==> src/rtl/btn_debounce.sv <==
// Push-button conditioner: two-flop synchroniser, saturating stability
// counter and a single-cycle press pulse per stable press.
module btn_debounce #(
  parameter int DB_CYCLES = 4
) (
  input  logic clk,
  input  logic rst_n,
  input  logic btn_i,
  output logic press_o
);

  localparam int CW = $clog2(DB_CYCLES + 1);

  logic          sync1_q;
  logic          sync2_q;
  logic [CW-1:0] cnt_q;
  logic [CW-1:0] cnt_d;
  logic          press_q;
  logic          press_d;

  // Bring the asynchronous button level into the clock domain.
  always_ff @(posedge clk or negedge rst_n) begin
    if (!rst_n) begin
      sync1_q <= 1'b0;
      sync2_q <= 1'b0;
    end else begin
      sync1_q <= btn_i;
      sync2_q <= sync1_q;
    end
  end

  // Count stable-high cycles, saturating so a held button fires only once.
  always_comb begin
    cnt_d   = cnt_q;
    press_d = 1'b0;
    if (!sync2_q) begin
      cnt_d = '0;
    end else if (cnt_q != CW'(DB_CYCLES)) begin
      cnt_d   = cnt_q + CW'(1);
      press_d = (cnt_q == CW'(DB_CYCLES - 1));
    end
  end

  // Counter and pulse registers; the pulse coincides with the counter reaching its limit.
  always_ff @(posedge clk or negedge rst_n) begin
    if (!rst_n) begin
      cnt_q   <= '0;
      press_q <= 1'b0;
    end else begin
      cnt_q   <= cnt_d;
      press_q <= press_d;
    end
  end

  assign press_o = press_q;

endmodule

==> config.mk <==
export PLATFORM = ihp-sg13g2
export DESIGN_NAME = btn_debounce
export DESIGN_NICKNAME = d
export VERILOG_FILES = /design/src/rtl/btn_debounce.sv
export SDC_FILE = /design/constraint.sdc
export NUM_CORES = 1
export LEC_CHECK = 0
export BUFFER_PORTS_ARGS = -buffer_cell sg13g2_buf_2
export CELL_PAD_IN_SITES_DETAIL_PLACEMENT = 0
export CELL_PAD_IN_SITES_GLOBAL_PLACEMENT = 1
export CORE_AREA = 22 22 85 88
export CTS_CLUSTER_DIAMETER = 40
export CTS_CLUSTER_SIZE = 7
export DETAILED_ROUTE_END_ITERATION = 12
export DIE_AREA = 0 0 107 110
export PLACE_DENSITY = 0.3
export SYNTH_ARGS = -nofsm -noshare
export SYNTH_HDL_FRONTEND = slang
export SYNTH_SLANG_ARGS = --single-unit
==> constraint.sdc <==
create_clock -name clk -period 0.8 [get_ports clk]
set_clock_uncertainty 0.2 [all_clocks]
set_input_delay 0.08 -clock clk [delete_from_list [all_inputs] [get_ports clk]]
set_output_delay 0.08 -clock clk [all_outputs]
set_load 0.02 [all_outputs]
==> impl_results.md, run 1 <==
* Fin. max-slew vios at 0
* Outcome: complete, but fails checks
* Critical-path cell list: dlygate4sd3_1, buf_2
* Initial Utilization at 9.879%
* RSZ-0062 raised after global routing: false
* Post-synthesis simple-gate area fraction at 16.82%
* Failing checks: negative hold slack
* Worst setup margin at 0.05061 ns
* Antenna Cells at 0
* Root Buffer: buf_2
* Crit Path Max Fanout at 6
* Io pins at 4
* Routed len/inst at 21.83 microns
* Peak Freq at 1334 MHz
* Xor-xnor portion of the synthesized cell area at 3.636%
* Avg Cell Area, Syn at 24.95 sq um
* Maximum number of pins on one net before global-route repair at 7
* Hold slack at -0.006620 ns
* Crit path DAT at 0.55 ns
* Internal power at 0.0005259 W
* Share of layout cells above drive strength 1 at 33.33%
* # Max-Cap Violations at 0
* Power share of the clock group at 22.7%
* Area of the die at 0.01177 sq mm
* Final Setup Violations at 0
* PortBufs at 3
* Post-synthesis compound-gate area fraction at 0%
* Number of routed nets with antenna violations at 0
* WP depth at 2
* Congestion Overflow GR at 0
* CP bufs+invs at 2
* Worst min-delay path class: reg2reg
* Die Y at 110 microns
* Synthesis-stage register bit count at 6
* Commonest cells after routing, fill and taps aside: buf_2 (6), dfrbpq_1 (6), nor2b_1 (2), dlygate4sd3_1 (2)
* Cell Pwr Density at 1266 mW/mm^2
* Core area at 0.004041 sq mm
* Fin nets at 29
* Syn Nets at 19
* Fin. Hold Viols at 1
* Initial antenna violation count at 0
* H-tree levels at 1
* Req. time, crit path at 0.60 ns
* # DRC at 0
* Crit Reg-Reg Startpoint: cnt_q[1]
* Metal4 routed WL at 0 microns
* Post-detailed-routing wire length at 524 microns
* Synth warnings at 1
* First-pass DRT Iterations at 2
* Die Wd at 107 microns
* Setup crit start kind: primary input
* Worst path slowest cell: dlygate4sd3_1
* First DRT Iteration DRCs at 2
* Slew Limit Headroom at 96.26%
* Share of power burned in combinational logic at 6.0%
* Crit path kind: in2async
* Sw Share at 14.55%
* CP endpoint kind: asynchronous set/reset pin
* HP Start: sync1_q
* CP Launch Point: rst_n
* Vias at 124
* Post-Synthesis Cells at 16
* NetSw at 0.00008956 W
* Hold depth at 0
* CTS max path bufs at 2
* Netlist Area Pre-Place at 399.2 sq um
* Peak supply drop at 5.621 mV
* Slowest Stage Delay on Critical Path at 0.34 ns
* Final HPWL DP at 382 microns
* Mux contribution to synthesized area at 4.545%
* Sequential cell area fraction in the yosys report at 73.64%
* Max-fanout violation count at 0
* Row count at 17
* TritonCTS buffer count at 3
* Metal2 wire length at 202 microns
* Via/cell ratio at 5.167
* Sequential share of power at 71.3%
* Fin crit share at 93.67%
* Tap Cells at 0
* Clk sinks at 6
* Post-CTS Setup Repair Bufs at 0
* RePlAce Congestion at 0.4765
* TritonCTS clock tree: done
* Setup TNS at 0 ns
* LEAKAGE at 221.4 nW
* Fin crit period at 0.7494 ns
* DP Worst Slack at 0.08657 ns
* Clock latency on the worst-skew pair at 0.14 ns
* Cell variety after synth at 10
* Cell depth of the worst flop-to-flop path at 2
* Post-CTS Resized at 0
* Vias in the first global route at 137
* GRT Util Overall at 0.8446%
* Synthesis-to-layout area growth at 21.82%
* Largest family of logic cells by synthesized area: simple AND/OR/NAND/NOR gates
* Worst-margin pin slew at 0.09369 ns
* Worst-path clk slew at 0.04 ns
* # fillers at 316
* Routed length on Metal3 at 322 microns
* First-pass GRT wire length at 799 microns
* CP delay by family, top: buffers and inverters
## logic make-up (layout without fill, tap and decap cells)
kind of cell	count (synthesis)	in the layout
and+or+nand+nor	7	7
buffers and inverters	1	9
muxes	1	1
DFF	6	6
xor gates and xnor gates	1	1
## final timing paths
path / endpoint / slack [ns]
worst max-delay path: cnt_q[1] / 0.05
worst min-delay path: sync2_q / -0.007
worst max register to register: cnt_q[2] / 0.08
worst min register to register: sync2_q / -0.007
max in group clk: cnt_q[2] / 0.08
min in group asynchronous: sync2_q / 0.33
## through the flow
stage / cell area (sq um) / utilization (%) / std cells / total power, W
floorplan: 399.2 / - / 16 / 0.0004630
global placement: 426.4 / 10.55 / 19 / 0.0004743
detailed placement: 426.4 / 10.55 / 19 / 0.0004751
CTS: 486.3 / 12.03 / 24 / 0.0006242
global route: 486.3 / 12.03 / 24 / 0.0006412
finish: 486.3 / 12.03 / 24 / 0.0006157
## cell usage after synthesis
cell	number	area, sq um
dfrbpq_1	6	293.9
nor2b_1	2	18.14
and2_1	1	9.072
inv_1	1	5.443
mux2_1	1	18.14
nand2_2	1	10.89
nor2_1	1	7.258
nor2b_2	1	12.70
nor3_1	1	9.072
xnor2_1	1	14.52
## timing repair
item                       in CTS  in global routing
hold buffers                    2                  0
setup endpoints to repair       0                  0
hold endpoints to repair        8                  0
## cell type report
cell class,instances,area (sq um),area share [%]
multi-input combinational,9,99.79,20.52
inverter,1,5.443,1.119
sequential,6,293.9,60.45
timing repair buffer,5,59.88,12.31
clock buffer,3,27.22,5.597
## power groups by stage
stage	Clock, W	Sequential [W]	Combinational (W)
2_1_floorplan	0	0.000443	0.0000199
5_1_grt	0.000161	0.000441	0.0000396
3_5_place_dp	0	0.000444	0.0000313
3_3_place_gp	0	0.000444	0.0000306
6_report	0.000140	0.000439	0.0000367
4_1_cts	0.000148	0.000439	0.0000373
## registers in the layout, indices dropped and copies added, names as in the netlist
name	flops
cnt_q	3
sync1_q	1
sync2_q	1
press_o	1
## per-layer routing
metal | GRT usage (%) | share of wire [%]
Metal5 | 0 | 0
Metal4 | 0 | 0
Metal3 | 2.006 | 61
Metal2 | 1.266 | 39
Power figures use the tool's default switching activity.
==> run 2, diff against run 1 <==
--- a/config.mk
+++ b/config.mk
@@ -13,7 +13,8 @@
 export CTS_CLUSTER_SIZE = 7
 export DETAILED_ROUTE_END_ITERATION = 12
 export DIE_AREA = 0 0 107 110
-export PLACE_DENSITY = 0.3
+export PLACE_DENSITY = 0.37
+export REMOVE_ABC_BUFFERS = 1
 export SYNTH_ARGS = -nofsm -noshare
 export SYNTH_HDL_FRONTEND = slang
 export SYNTH_SLANG_ARGS = --single-unit
==> constraint.sdc (replaced) <==
create_clock -name clk -period 0.9 [get_ports clk]
set_clock_uncertainty 0.2 [all_clocks]
set_input_delay 0.09 -clock clk [delete_from_list [all_inputs] [get_ports clk]]
set_output_delay 0.09 -clock clk [all_outputs]
set_load 0.02 [all_outputs]
==> run 2 against run 1 <==
Net effect:
- the flow now finishes without violations
- hold slack better by 0.11 ns
- die area unchanged
- non-clock buffer count up 1
- power down 11%
- largest cell class unchanged
- combinational power down 6.0%
- clock power down 12%
- via count down 4.0%
- highest routed layer unchanged
==> impl_results.md, run 2 (same netlist as run 1, synthesis figures left out) <==
* CP endpoint kind: flop
* Final Setup Violations at 0 (unchanged)
* Peak Freq at 1188 MHz
* LEAKAGE at 220.6 nW (-0.36%)
* Clock latency on the worst-skew pair at 0.14 ns (about the same)
* Fin crit period at 0.8420 ns
* GRT Util Overall at 0.7548% (-0.090 points)
* Post-CTS Resized at 0 (unchanged)
* Crit Path Max Fanout at 1 (-5)
* # Max-Cap Violations at 0 (unchanged)
* RePlAce Congestion at 0.4666 (-2.1%)
* First-pass DRT Iterations at 2 (unchanged)
* Slowest Stage Delay on Critical Path at 0.36 ns (+0.02 ns)
* Vias at 119 (-4.0%)
* Via/cell ratio at 4.760 (-7.9%)
* CTS max path bufs at 2 (unchanged)
* Area of the die at 0.01177 sq mm (unchanged)
* Synthesis-to-layout area growth at 25.91%
* Fin crit share at 93.56%
* Worst-margin pin slew at 0.09058 ns (-0.003106 ns)
* Crit path DAT at 0.67 ns (+0.12 ns)
* Number of routed nets with antenna violations at 0 (unchanged)
* Routed len/inst at 20.72 microns (-5.1%)
* Setup TNS at 0 ns (unchanged)
* Row count at 17 (unchanged)
* Slew Limit Headroom at 96.39% (+0.12 points)
* Antenna Cells at 0 (unchanged)
* Crit Reg-Reg Startpoint: sync1_q
* Vias in the first global route at 129 (-5.8%)
* Congestion Overflow GR at 0 (unchanged)
* Initial antenna violation count at 0 (unchanged)
* Req. time, crit path at 0.73 ns (+0.13 ns)
* Final HPWL DP at 413.4 microns (+8.2%)
* Cell depth of the worst flop-to-flop path at 1 (-1)
* # fillers at 316 (unchanged)
* Setup crit start kind: flop
* Max-fanout violation count at 0 (unchanged)
* Die Wd at 107 microns (unchanged)
* Max reg flops at 3 (unchanged)
* Die Y at 110 microns (unchanged)
* Worst path slowest cell: dlygate4sd3_1
* # DRC at 0 (unchanged)
* CP bufs+invs at 1 (-1)
* Total power at 0.0005494 W (-11%)
* Largest Register: cnt_q
* FF-to-FF End: sync2_q
* Commonest cells after routing, fill and taps aside: buf_2 (6), dfrbpq_1 (6), dlygate4sd3_1 (3), nor2b_1 (2)
* Fin nets at 30 (+3.4%)
* Fin. max-slew vios at 0 (unchanged)
* CP Launch Point: sync1_q
* Critical-path cell list: dlygate4sd3_1
* First DRT Iteration DRCs at 2 (unchanged)
* First-pass GRT wire length at 777 microns (-2.8%)
* Crit path kind: reg2reg
* Clk sinks at 6 (unchanged)
* Core area at 0.004041 sq mm (unchanged)
* WP depth at 1 (-1)
* R2r setup slk at 0.06 ns (-0.02 ns)
* Initial Utilization at 9.879% (unchanged)
* Worst-path clk slew at 0.04 ns (about the same)
* Share of layout cells above drive strength 1 at 32.00% (-1.3 points)
* Root Buffer: buf_2
* Peak supply drop at 1.505 mV (-73%)
* TritonCTS buffer count at 3 (unchanged)
* RSZ-0062 raised after global routing: false
* Post-detailed-routing wire length at 518 microns (-1.1%)
* Fin. Hold Viols at 0 (-1)
* Maximum number of pins on one net before global-route repair at 7 (unchanged)
* Outcome: finished clean
* Critical path capture point: sync2_q
* Io pins at 4 (unchanged)
* CP delay by family, top: buffers and inverters
* PortBufs at 3 (unchanged)
* Cell Pwr Density at 1093 mW/mm^2 (-14%)
* Worst min-delay path class: reg2reg
* H-tree levels at 1 (unchanged)
* TritonCTS clock tree: done
* Tap Cells at 0 (unchanged)
## run 2: cell types whose count changed in the layout (fill, tap and decap cells not counted)
cell | previous run | this run
dlygate4sd3_1 | 2 | 3
## run 2: final cells by class
| cell class | count | area (sq um) | area share, % |
|---|---|---|---|
| clock buffers | 3 | 27.22 | 5.415 |
| multi-input cells | 9 | 99.79 | 19.86 |
| repair buffers | 6 | 76.20 | 15.16 |
| inverters | 1 | 5.443 | 1.083 |
| flip-flops and latches | 6 | 293.9 | 58.48 |
## run 2: power breakdown
part	switching [W]	internal, W	total (W)
registers	0.0000101	0.000381	0.000391
logic	0.0000113	0.0000231	0.0000345
clock network	0.0000579	0.0000653	0.000123
## run 2: worst min-delay path by stage
| stage | endpoint | slack, ns | depth (start not counted) | start |
|---|---|---|---|---|
| global route | cnt_q[1] | 0.12 | 2 | sync2_q |
| CTS | cnt_q[1] | 0.11 | 2 | sync2_q |
| global placement | sync1_q | -0.02 | 1 | btn_i |
| detailed placement | sync1_q | -0.02 | 1 | btn_i |
| floorplan | sync1_q | -0.08 | 0 | btn_i |
| finish | cnt_q[0] | 0.10 | 1 | cnt_q[0] |
## run 2: routing by layer
metal	track usage [%]	part of all wire [%]	wire [microns]
Metal2	1.185	42	216
Metal3	1.752	58	302
Metal4	0	0	0
Metal5	0	0	0
## run 2: stage by stage
stage	setup WS [ns]	util (%)	hold WS, ns	cells	instance area [sq um]
after floorplan	0.2046	-	-0.07777	16	399.2
after global placement	0.1849	10.55	-0.01860	19	426.4
after detailed placement	0.1711	10.55	-0.01764	19	426.4
after CTS	0.05650	12.44	0.1074	25	502.6
after global routing	0.04513	12.44	0.1205	25	502.6
final	0.05799	12.44	0.1049	25	502.6
## run 2: repair_timing
item,4_1_cts,5_1_grt
endpoints found under the hold margin,8,0
hold buffers,3,0
setup buffers,0,0
==> run 3, diff against run 2 <==
--- a/config.mk
+++ b/config.mk
@@ -6,7 +6,7 @@
 export NUM_CORES = 1
 export LEC_CHECK = 0
 export BUFFER_PORTS_ARGS = -buffer_cell sg13g2_buf_2
-export CELL_PAD_IN_SITES_DETAIL_PLACEMENT = 0
+export CELL_PAD_IN_SITES_DETAIL_PLACEMENT = 1
 export CELL_PAD_IN_SITES_GLOBAL_PLACEMENT = 1
 export CORE_AREA = 22 22 85 88
 export CTS_CLUSTER_DIAMETER = 40
@@ -15,6 +15,7 @@
 export DIE_AREA = 0 0 107 110
 export PLACE_DENSITY = 0.37
 export REMOVE_ABC_BUFFERS = 1
+export SKIP_LAST_GASP = 1
 export SYNTH_ARGS = -nofsm -noshare
 export SYNTH_HDL_FRONTEND = slang
 export SYNTH_SLANG_ARGS = --single-unit
==> run 3 against run 2 <==
Net effect:
- the flow now finishes with violations (negative hold slack)
- via count increased by 0.84%
- power decreased by 0.69%
- count of clock-buffer cells in the layout unchanged
- utilization decreased by 0.40 points
- fmax increased by 11%
- global-route usage increased by 0.081 points
- sequential share of layout area increased by 2.0 points
- highest routed layer is now Metal4
==> impl_results.md, run 3 (same netlist as run 1, synthesis figures left out) <==
* Outcome: complete, but fails checks
* Failing checks: negative hold slack
* Via/cell ratio at 5.000 (+5.0%)
* Vias in the first global route at 141 (+9.3%)
* Hold Path Sink: sync2_q
* Req. time, crit path at 0.70 ns (-0.03 ns)
* Die Y at 110 microns (unchanged)
* Finished Cell Area at 486.3 sq um (-3.2%)
* CTS max path bufs at 2 (unchanged)
* Fin. Hold Viols at 1 (+1)
* Area of the die at 0.01177 sq mm (unchanged)
* Area post-placement at 426.4 sq um (unchanged)
* R2r setup slk at 0.17 ns (+0.11 ns)
* CP bufs+invs at 2 (+1)
* Max reg flops at 3 (unchanged)
* Number of routed nets with antenna violations at 0 (unchanged)
* CP endpoint kind: asynchronous set/reset pin
* Final core occ at 12.03% (-0.40 points)
* Post-detailed-routing wire length at 507 microns (-2.1%)
* Antenna Cells at 0 (unchanged)
* FF-to-FF End: cnt_q[2]
* Die Wd at 107 microns (unchanged)
* Peak supply drop at 1.953 mV (+30%)
* H-tree levels at 1 (unchanged)
* Fin nets at 29 (-3.3%)
* Clock latency on the worst-skew pair at 0.14 ns (about the same)
* Hold slack at -0.002922 ns (-0.1079 ns)
* Crit Path Max Fanout at 6 (+5)
* First-pass DRT Iterations at 2 (unchanged)
* Synthesis-to-layout area growth at 21.82%
* Fin crit period at 0.7573 ns (-0.08473 ns)
* Tap Cells at 0 (unchanged)
* Peak Freq at 1321 MHz (+11%)
* Crit Reg-Reg Startpoint: cnt_q[1]
* Fin crit share at 84.14% (-9.4 points)
* Initial Utilization at 9.879% (unchanged)
* Row count at 17 (unchanged)
* PortBufs at 3 (unchanged)
* Clk sinks at 6 (unchanged)
* Crit path DAT at 0.56 ns (-0.11 ns)
* Worst-margin pin slew at 0.08743 ns (-0.003148 ns)
* Fin. max-slew vios at 0 (unchanged)
* Io pins at 4 (unchanged)
* HP Start: sync1_q
* First DRT Iteration DRCs at 1 (-1)
* Setup TNS at 0 ns (unchanged)
* Slowest Stage Delay on Critical Path at 0.35 ns (about the same)
* Cell depth of the worst flop-to-flop path at 2 (+1)
* Final HPWL DP at 407.5 microns (-1.4%)
* Routed length on Metal3 at 310 microns (+2.6%)
* Vias at 120 (+0.84%)
* Metal2 wire length at 192 microns (-11%)
* TritonCTS clock tree: done
* First-pass GRT wire length at 828 microns (+6.6%)
* Share of layout cells above drive strength 1 at 33.33% (+1.3 points)
* Slew Limit Headroom at 96.51% (+0.13 points)
* TritonCTS buffer count at 3 (unchanged)
* CP delay by family, top: buffers and inverters
* RePlAce Congestion at 0.4666 (unchanged)
* Routed len/inst at 21.13 microns (+2.0%)
* Commonest cells after routing, fill and taps aside: buf_2 (6), dfrbpq_1 (6), nor2b_1 (2), dlygate4sd3_1 (2)
* Maximum number of pins on one net before global-route repair at 7 (unchanged)
* Crit path kind: in2async
* Setup crit start kind: primary input
* RSZ-0062 raised after global routing: false
* Critical-path cell list: dlygate4sd3_1, buf_2
* Initial antenna violation count at 0 (unchanged)
* GRT Util Overall at 0.8357% (+0.081 points)
* Metal4 routed WL at 4 microns (+4 microns)
* Hold depth at 0 (-1)
* Final Setup Violations at 0 (unchanged)
* # Max-Cap Violations at 0 (unchanged)
* # DRC at 0 (unchanged)
* Congestion Overflow GR at 0 (unchanged)
* Largest Register: cnt_q
* Worst path slowest cell: dlygate4sd3_1
* Worst-path clk slew at 0.04 ns (about the same)
* LEAKAGE at 221.0 nW (+0.18%)
* Core area at 0.004041 sq mm (unchanged)
* Worst min-delay path class: reg2reg
* Max-fanout violation count at 0 (unchanged)
* Cell Pwr Density at 1122 mW/mm^2 (+2.6%)
* Root Buffer: buf_2
==> run 3: changes by cell type in the layout (fill, tap and decap cells not counted) <==
cell	previous run	this run
dlygate4sd3_1	3	2
==> run 3: cell type report <==
cell class	instances	area, sq um
fillers	316	3554
flip-flops and latches	6	293.9
multi-input cells	9	99.79
repair buffers	5	59.88
clock buffers	3	27.22
inverters	1	5.443
==> run 3: per-layer routing <==
layer / GRT usage [%] / part of all wire (%) / up-vias
Metal1: - / - / 71
Metal2: 1.225 / 38 / 47
Metal3: 2.006 / 61 / 2
Metal4: 0 / 0.79 / 0
Metal5: 0 / 0 / -
==> run 3: worst max path at each step <==
stage	cells after the start	from	endpoint
3_5_place_dp	2	cnt_q[1]	cnt_q[2]
4_1_cts	2	rst_n	cnt_q[0]
2_1_floorplan	2	cnt_q[1]	cnt_q[2]
5_1_grt	2	rst_n	cnt_q[1]
3_3_place_gp	2	cnt_q[1]	cnt_q[2]
6_report	2	rst_n	cnt_q[1]
==> run 3: power breakdown <==
group	internal [W]	total, W	switching [W]
Clock	0.0000653	0.000122	0.0000567
Combinational	0.0000208	0.0000320	0.0000112
Sequential	0.000381	0.000391	0.00000988
==> run 3: stage by stage <==
step | setup WS [ns] | instances | power (W)
after global placement | 0.1849 | 19 | 0.0004205
after global routing | 0.1334 | 24 | 0.0005654
after detailed placement | 0.1694 | 19 | 0.0004230
after floorplan | 0.2046 | 16 | 0.0004116
final | 0.1427 | 24 | 0.0005456
after CTS | 0.1378 | 24 | 0.0005522
==> run 3: timing repair <==
item	CTS	global route
hold buffers	2	0
resized for setup	0	0
hold endpoints to repair	7	0
setup buffers	0	0
